**config.mk**
```make
export PLATFORM = asap7
export DESIGN_NAME = sle_pipe
export DESIGN_NICKNAME = d
export VERILOG_FILES = /design/src/rtl/sle_pipe.sv
export SDC_FILE = /design/constraint.sdc
export NUM_CORES = 1
export LEC_CHECK = 0
export ABC_AREA = 1
export BUFFER_PORTS_ARGS = -buffer_cell BUFx2_ASAP7_75t_R
export CORE_ASPECT_RATIO = 0.9
export CORE_UTILIZATION = 55
export CORNER = TC
export CTS_CLUSTER_DIAMETER = 20
export DETAILED_ROUTE_END_ITERATION = 7
export PLACE_DENSITY = 0.84
export SYNTH_ARGS = -nofsm -noshare
export SYNTH_HDL_FRONTEND = slang
export SYNTH_SLANG_ARGS = --single-unit
```
**constraint.sdc**
```tcl
# times in ps, capacitances in fF
create_clock -name clk -period 305 [get_ports clk]
set_clock_uncertainty 10 [all_clocks]
set_input_delay 30.5 -clock clk [delete_from_list [all_inputs] [get_ports clk]]
set_output_delay 30.5 -clock clk [all_outputs]
set_load 3 [all_outputs]
```
**src/rtl/sle_pipe.sv**
```systemverilog
// Elastic DEPTH-stage, WIDTH-bit register pipeline with valid/ready handshakes on both sides.
// Each stage keeps enable and active-low synchronous-load behaviour; empty stages collapse bubbles.
module sle_pipe #(
    parameter int                 WIDTH     = 8,
    parameter int                 DEPTH     = 4,
    parameter logic [WIDTH-1:0]   RESET_VAL = '0
) (
    input  logic                         clk,
    input  logic                         rst,
    input  logic                         en,
    input  logic                         sln,
    input  logic [WIDTH-1:0]             sd,
    input  logic                         in_valid,
    output logic                         in_ready,
    input  logic [WIDTH-1:0]             d,
    output logic                         out_valid,
    input  logic                         out_ready,
    output logic [WIDTH-1:0]             q,
    output logic [$clog2(DEPTH+1)-1:0]   count
);

    localparam int CW = $clog2(DEPTH+1);

    logic [WIDTH-1:0] data_r [DEPTH];
    logic [DEPTH-1:0] v_r;
    logic [DEPTH-1:0] rdy;
    logic [CW-1:0]    cnt_r;
    logic             run;
    logic             push;
    logic             pop;

    // A stage may load when it is empty or anything downstream of it can move.
    always_comb begin
        logic acc;
        acc = out_ready;
        rdy = '0;
        for (int i = DEPTH-1; i >= 0; i--) begin
            acc    = acc | ~v_r[i];
            rdy[i] = acc;
        end
    end

    assign run       = en & sln;
    assign in_ready  = ~rst & run & rdy[0];
    assign push      = in_valid & in_ready;
    assign pop       = v_r[DEPTH-1] & out_ready & run;
    assign out_valid = v_r[DEPTH-1] & en;
    assign q         = data_r[DEPTH-1];
    assign count     = cnt_r;

    always_ff @(posedge clk or posedge rst) begin
        if (rst) begin
            for (int i = 0; i < DEPTH; i++) data_r[i] <= RESET_VAL;
            v_r   <= '0;
            cnt_r <= '0;
        end else if (en) begin
            if (!sln) begin
                for (int i = 0; i < DEPTH; i++) data_r[i] <= sd;
                v_r   <= '0;
                cnt_r <= '0;
            end else begin
                // Data moves with its valid bit, so bubble data also shifts forward.
                if (rdy[0]) begin
                    data_r[0] <= d;
                    v_r[0]    <= in_valid;
                end
                for (int i = 1; i < DEPTH; i++) begin
                    if (rdy[i]) begin
                        data_r[i] <= data_r[i-1];
                        v_r[i]    <= v_r[i-1];
                    end
                end
                if (push && !pop)
                    cnt_r <= cnt_r + CW'(1);
                else if (pop && !push)
                    cnt_r <= cnt_r - CW'(1);
            end
        end
    end

endmodule

```
==> results.md, run 1 <==
* Initial DRC Count at 17
* Non-filler cells, final at 381
* Port bufs at 34
* CTS tree: done
* Largest net degree at the start of global routing at 40
* Flop pwr share at a little over two fifths
* Routed M4 length at 51 um
* Total Routed Length at about 500 um
* Number of global-route vias before repair at ~1900
* Cell Area, Placed at ~36 um2
* Outcome: finished, final reports clean
* FF-to-FF path depth at 8
* Max Fclk at 3508 MHz
* Wire per inst at 1.286 um
* # resized after CTS at 0
* Antenna Nets Post-Route at 0
* Leak at 24.70 nW
* Residual DRC at 0
* Clock tree buffer depth at 2
* Critical path endpoint category: flop
* Switch share at around 33%
* Most frequent cells in the layout: AO21x1, BUFx2, INVx1
* M2 Wirelength at 184 um
* Max layer used: M5
* CTS root buf: BUFx2
* Post CTS Setup Buffer Count at 0
* Max-Cap Viols at 0
* Share of cells above drive strength 1 at 31.31%
* Top cell type's share of synthesized area at 46.64%
* Total global routing overflow at 0
* Chip height at 9.202 um
* Hold Crit Class: in2async
* CP max stage delay at 80 ps
* Pwr/cell area at 8871 nW/um2
* Power Internal at 0.2246 mW
* Layout net count at 350
* Die outline width at 10.00 um
* Cell count after synthesis at about 250
* CP Class: reg2reg
* Area grow syn2layout at 19.64%
* Required @ worst endpoint at between 300 and 400 ps
* Commonest non-fill, non-tap cell in the layout: AO21x1
* GR Util All Layers at 6.726%
* Final GP Congestion at approximately 0.53
* Crit start category: flop
* Mapped Area at 31.70 um2
* Via density at 5.525
* Placed Cells at 363
* Worst VDD drop at 2.060 mV
* Cell family with most CP delay: simple AND/OR/NAND/NOR gates
* CP max-delay cell: DFFASRHQNx1
* Worst slew pin tran at approximately 110 ps
* Clock Latency Late Sink at 53 ps
* Largest cells by area after synthesis: DFFASRHQNx1, AO21x1, AND2x2, INVx1, NOR2x1
* Fin crit period at 285.0 ps
* Synth Area per Inst at 0.1263 um2
* Pre-CTS worst setup slack at 23.46 ps
* Post-DP HPWL at 376.7 um
* Hold Buf Count CTS at 9
* Post-synthesis register bit count at 39
* Worst path cell trace: INVx1 > AND4x1 > INVx1 > AO21x1 > AOI21x1 > NAND2x1 > AND2x4 > NOR2x2
* Synth cell types at 23
* Full die area at 92.04 um2
* Final period utilization at about 93%
* RSZ-0062 raised after global routing: no
* WP depth at 8
* Final setup viols at 0
* Fin Setup TNS at 0 ps
* Sequential area share after synthesis at 46.64%
* Routed M3 length at 225 um
* Most Frequent Cell on Critical Path: INVx1
* Max-slew violation count at 0
* PnR worst setup slack at 19.97 ps
* Max-slew headroom at 65.08%
* I/O Pins at 35
* Hold Vio Cnt, Final at 0
* Register clock-pin slew on the reported worst setup and hold paths at 34 ps
* Pre-Repair DR Iteration Count at 3
* CP arrival at between 300 and 400 ps
* Core area at about 56 um2
* Clk network pwr share at 24.8%
* Ys Warns at 1
* Net Sw Power at 0.1118 mW
* Via count at 2105
* Post-route cell area at about 38 um2
* H-tree Lvls at 2
* Antenna Cells at 0
* CP Max Fanout at 4
* Worst path buffer plus inverter count at 2
* Total CTS buffers at 5
* Power share of the combinational group at 31.3%
* # rows at 26
* Clock sinks at 39
* First-pass GRT wire length at 819 um
* Area leader, netlist: DFFASRHQNx1
* Initial core utilization at between 50% and 60%
-- cell type report --
type / count / area [um2]
tie: 39 / 1.706
sequential: 39 / 14.78
multi-input combinational: 145 / 13.34
clock buffer: 7 / 0.6415
timing repair buffer: 48 / 3.558
clock inverter: 1 / 0.08748
tap: 52 / 1.516
inverter: 50 / 2.289
fill: 317 / 17.80
-- worst reg2reg max path: stages, from the launching register on --
cell and delay [ps]:
DFFASRHQNx1 80, INVx1 20, AND4x1 38, INVx1 18, AO21x1 27, AOI21x1 24, NAND2x1 20, AND2x4 23
NOR2x2 9
-- flip-flops by register name, indices dropped and copies added, names as in the netlist --
| name | flops |
|---|---|
| count | 3 |
| data_r | 24 |
| q | 8 |
| v_r | 4 |
-- power groups by stage --
stage	Sequential [mW]	Clock [mW]	Combinational, mW
global route	0.149	0.0880	0.111
global placement	0.152	0	0.102
detailed placement	0.152	0	0.103
CTS	0.148	0.0844	0.105
finish	0.148	0.0833	0.105
floorplan	0.150	0	0.0894
-- path summary, 6_finish.rpt --
path | start | endpoint | slack [ps]
hold / removal | rst | v_r[3] | 4
setup reg to reg | v_r[3] | count[2] | 20
min in group clk | en | count[2] | 8
setup / recovery | v_r[3] | count[2] | 20
max in group asynchronous | rst | q[4] | 247
hold reg to reg | q[5] | q[5] | 61
-- synthesized netlist by cell type, drive strengths merged --
cell,count
INV,50
AND4,1
XNOR2,1
OA21,1
TIEHI,1
AND3,5
NOR3,1
AND2,35
OAI21,3
AOI21,2
DFFASRHQN,39
NAND2,5
OA22,1
AO21,72
NOR2,17
XOR2,1
BUF,16
-- per-layer routing --
| layer | vias to the layer above | global-route usage [%] |
|---|---|---|
| M1 | 888 | - |
| M2 | 1082 | 15.11 |
| M3 | 106 | 12.25 |
| M4 | 29 | 2.360 |
| M5 | 0 | 3.511 |
| M6 | 0 | 0 |
| M7 | - | 0 |
-- cells by family (layout without fill, tap and decap cells) --
| family | Yosys count | count (layout) | synth area share [%] |
|---|---|---|---|
| AOI/OAI and AO/OA | 79 | 79 | 22.59 |
| xor gates and xnor gates | 2 | 2 | 1.012 |
| buffers and inverters | 66 | 106 | 11.13 |
| DFF | 39 | 39 | 46.64 |
| other | 1 | 39 | 0.1380 |
| and+or+nand+nor | 64 | 64 | 18.49 |
-- stage by stage --
stage	hold WS [ps]	utilization, %	power [mW]
2_1_floorplan	31.75	-	0.2399
5_1_grt	5.975	68.05	0.3474
4_1_cts	0.07453	67.92	0.3375
3_3_place_gp	55.35	65.44	0.2535
6_report	3.702	68.05	0.3364
3_5_place_dp	56.80	65.44	0.2547
Note: power is estimated with default switching activity, not from simulation.
==> run 2, diff against run 1 <==
--- a/config.mk
+++ b/config.mk
@@ -10,3 +10,3 @@
 export CORE_ASPECT_RATIO = 0.9
-export CORE_UTILIZATION = 55
+export CORE_UTILIZATION = 50
 export CORNER = TC
@@ -14,3 +14,3 @@
 export DETAILED_ROUTE_END_ITERATION = 7
-export PLACE_DENSITY = 0.84
+export PLACE_DENSITY = 0.79
 export SYNTH_ARGS = -nofsm -noshare
==> constraint.sdc (replaced) <==
# times in ps, capacitances in fF
create_clock -name clk -period 305 [get_ports clk]
set_clock_uncertainty 10 [all_clocks]
set_input_delay 91.5 -clock clk [delete_from_list [all_inputs] [get_ports clk]]
set_output_delay 91.5 -clock clk [all_outputs]
set_load 3 [all_outputs]
==> run 2 against run 1 <==
Effect of this change: sequential cell count did not move; final area rose by 0.54%; first-iteration DRC count rose to 3.6 times the previous value; core utilization fell by 5.2 points; the run now ends with setup timing unresolved; total power rose by 0.69%; via count fell by 0.29%; non-clock buffer count fell by 1.
==> results.md, run 2 (synthesized netlist as in run 1, its figures left out) <==
* Max-slew headroom at 61.40% (-3.7 points)
* Final hold slack at 52.43 ps (+48.73 ps)
* Clock sinks at 39 (unchanged)
* Worst VDD drop at 3.002 mV (+46%)
* Area grow syn2layout at 20.28%
* GR Util All Layers at 6.864% (+0.14 points)
* Total CTS buffers at 5 (unchanged)
* Post-DP HPWL at 383 um (+1.7%)
* Leak at 25.51 nW (+3.3%)
* CP Class: reg2out
* Reg with most FFs: data_r
* Failing checks: setup timing
* Largest net degree at the start of global routing at 40 (unchanged)
* H-tree Lvls at 2 (unchanged)
* Die outline width at 10.39 um (+3.9%)
* Total Routed Length at 512 um (+4.5%)
* Power share of the combinational group at 31.4% (about the same)
* # rows at 27 (+3.8%)
* Hold Vio Cnt, Final at 0 (unchanged)
* Via count at 2099 (-0.29%)
* Power Internal at 0.2251 mW (+0.25%)
* Clock tree buffer depth at 2 (unchanged)
* Full die area at 99.27 um2 (+7.9%)
* RSZ-0062 raised after global routing: yes
* Antenna Nets Post-Route at 0 (unchanged)
* Total global routing overflow at 0 (unchanged)
* Most frequent cells in the layout: AO21x1, INVx1, BUFx2, DFFASRHQNx1, TIEHIx1
* CTS tree: done
* Final setup viols at 1 (+1)
* CTS root buf: BUFx2
* CP Max Fanout at 2 (-2)
* Clk network pwr share at 25.0% (+0.2 points)
* First-pass GRT wire length at 866 um (+5.7%)
* Pre-Repair DR Iteration Count at 3 (unchanged)
* CP arrival at 211 ps (-102 ps)
* Hold Crit Class: in2reg
* Net Sw Power at 0.1136 mW (+1.6%)
* PnR worst setup slack at -7.008 ps (-26.98 ps)
* Largest register FFs at 24 (unchanged)
* Commonest non-fill, non-tap cell in the layout: AO21x1
* Critical path endpoint category: output port
* Initial DRC Count at 62 (+45)
* Pre-CTS worst setup slack at -0.1142 ps (-23.57 ps)
* Wire per inst at 1.340 um (+4.2%)
* Layout net count at 349 (-0.29%)
* Pwr/cell area at 8885 nW/um2 (+0.15%)
* Max-slew violation count at 0 (unchanged)
* Flop pwr share at 43.6% (-0.4 points)
* Chip height at 9.553 um (+3.8%)
* Clock Latency Late Sink at 54 ps (about the same)
* Max Fclk at 3205 MHz (-8.6%)
* Final core utilization at 62.89% (-5.2 points)
* Crit start category: flop
* I/O Pins at 35 (unchanged)
* Register clock-pin slew on the reported worst setup and hold paths at 36 ps (+2 ps)
* Final period utilization at 102.3% (+8.8 points)
* Max-Cap Viols at 0 (unchanged)
* Share of cells above drive strength 1 at 31.40% (+0.095 points)
* Final GP Congestion at 0.5366 (+0.51%)
* Core area at 60.62 um2 (+8.8%)
* Worst slew pin tran at 123.5 ps (+11.78 ps)
* Hold Buf Count CTS at 0 (-9)
* Required @ worst endpoint at 204 ps (-128 ps)
* Number of global-route vias before repair at 2057 (+6.3%)
* Residual DRC at 0 (unchanged)
* Initial core utilization at 52.28% (-4.6 points)
* Port bufs at 34 (unchanged)
* Fin crit period at 312.0 ps (+26.98 ps)
* Switch share at 33.54% (+0.29 points)
* Antenna Cells at 0 (unchanged)
* Outcome: complete, but fails checks
* Via density at 5.495 (-0.55%)
[run 2: what timing repair did]
action | CTS | global route
endpoints found under the setup margin | 1 | 1
setup buffers | 2 | 2
gates resized for setup | 3 | 1
cloned | 0 | 0
pin swaps | 3 | 2
[run 2: per-layer routing]
layer / global-route usage [%] / up-vias / wire [um]
M1: - / 886 / -
M2: 14.14 / 1087 / 196
M3: 14.14 / 98 / 252
M4: 2.143 / 28 / 34
M5: 3.139 / 0 / 27
M6: 0 / 0 / 0
M7: 0 / - / 0
[run 2: layout make-up]
| type | instances | area, um2 |
|---|---|---|
| clock buffers | 7 | 0.6415 |
| clock inverters | 1 | 0.08748 |
| fillers | 356 | 22.50 |
| inverters | 50 | 2.304 |
| multi-input cells | 145 | 13.34 |
| flip-flops and latches | 39 | 14.78 |
| well taps | 54 | 1.575 |
| tie cells | 39 | 1.706 |
| repair buffers | 47 | 3.689 |
[run 2: power groups by stage]
stage          Sequential (mW)  Combinational (mW)  Clock (mW)
2_1_floorplan            0.150              0.0894           0
3_3_place_gp             0.151               0.104           0
3_5_place_dp             0.152               0.105           0
4_1_cts                  0.148               0.106      0.0853
5_1_grt                  0.149               0.112      0.0898
6_report                 0.148               0.106      0.0848
[run 2: per-stage QoR]
stage | std cells | setup TNS (ps) | power (mW) | area, um2
6_report | 382 | -7.008 | 0.3387 | 38.13
4_1_cts | 380 | -16.53 | 0.3393 | 37.94
5_1_grt | 382 | -14.54 | 0.3504 | 38.13
3_3_place_gp | 370 | 0 | 0.2548 | 36.96
2_1_floorplan | 289 | 0 | 0.2399 | 33.36
3_5_place_dp | 370 | -0.1142 | 0.2565 | 36.96
[run 2: final timing paths]
path,from,slack [ps],end,cells past startpoint
max in group asynchronous,rst,183,data_r[10],3
min reg2reg,q[5],61,q[5],2
max reg2reg,v_r[3],5,count[2],11
min,en,52,count[2],4
max,v_r[3],-7,in_ready,5
min in group asynchronous,rst,65,v_r[3],3
[run 2: critical path, cell delays in order, from the launching register on]
cell and delay [ps]:
DFFASRHQNx1 77, NOR2x2 18, NAND2x1 11, OAI21x1 21, INVx3 11, BUFx6f 18
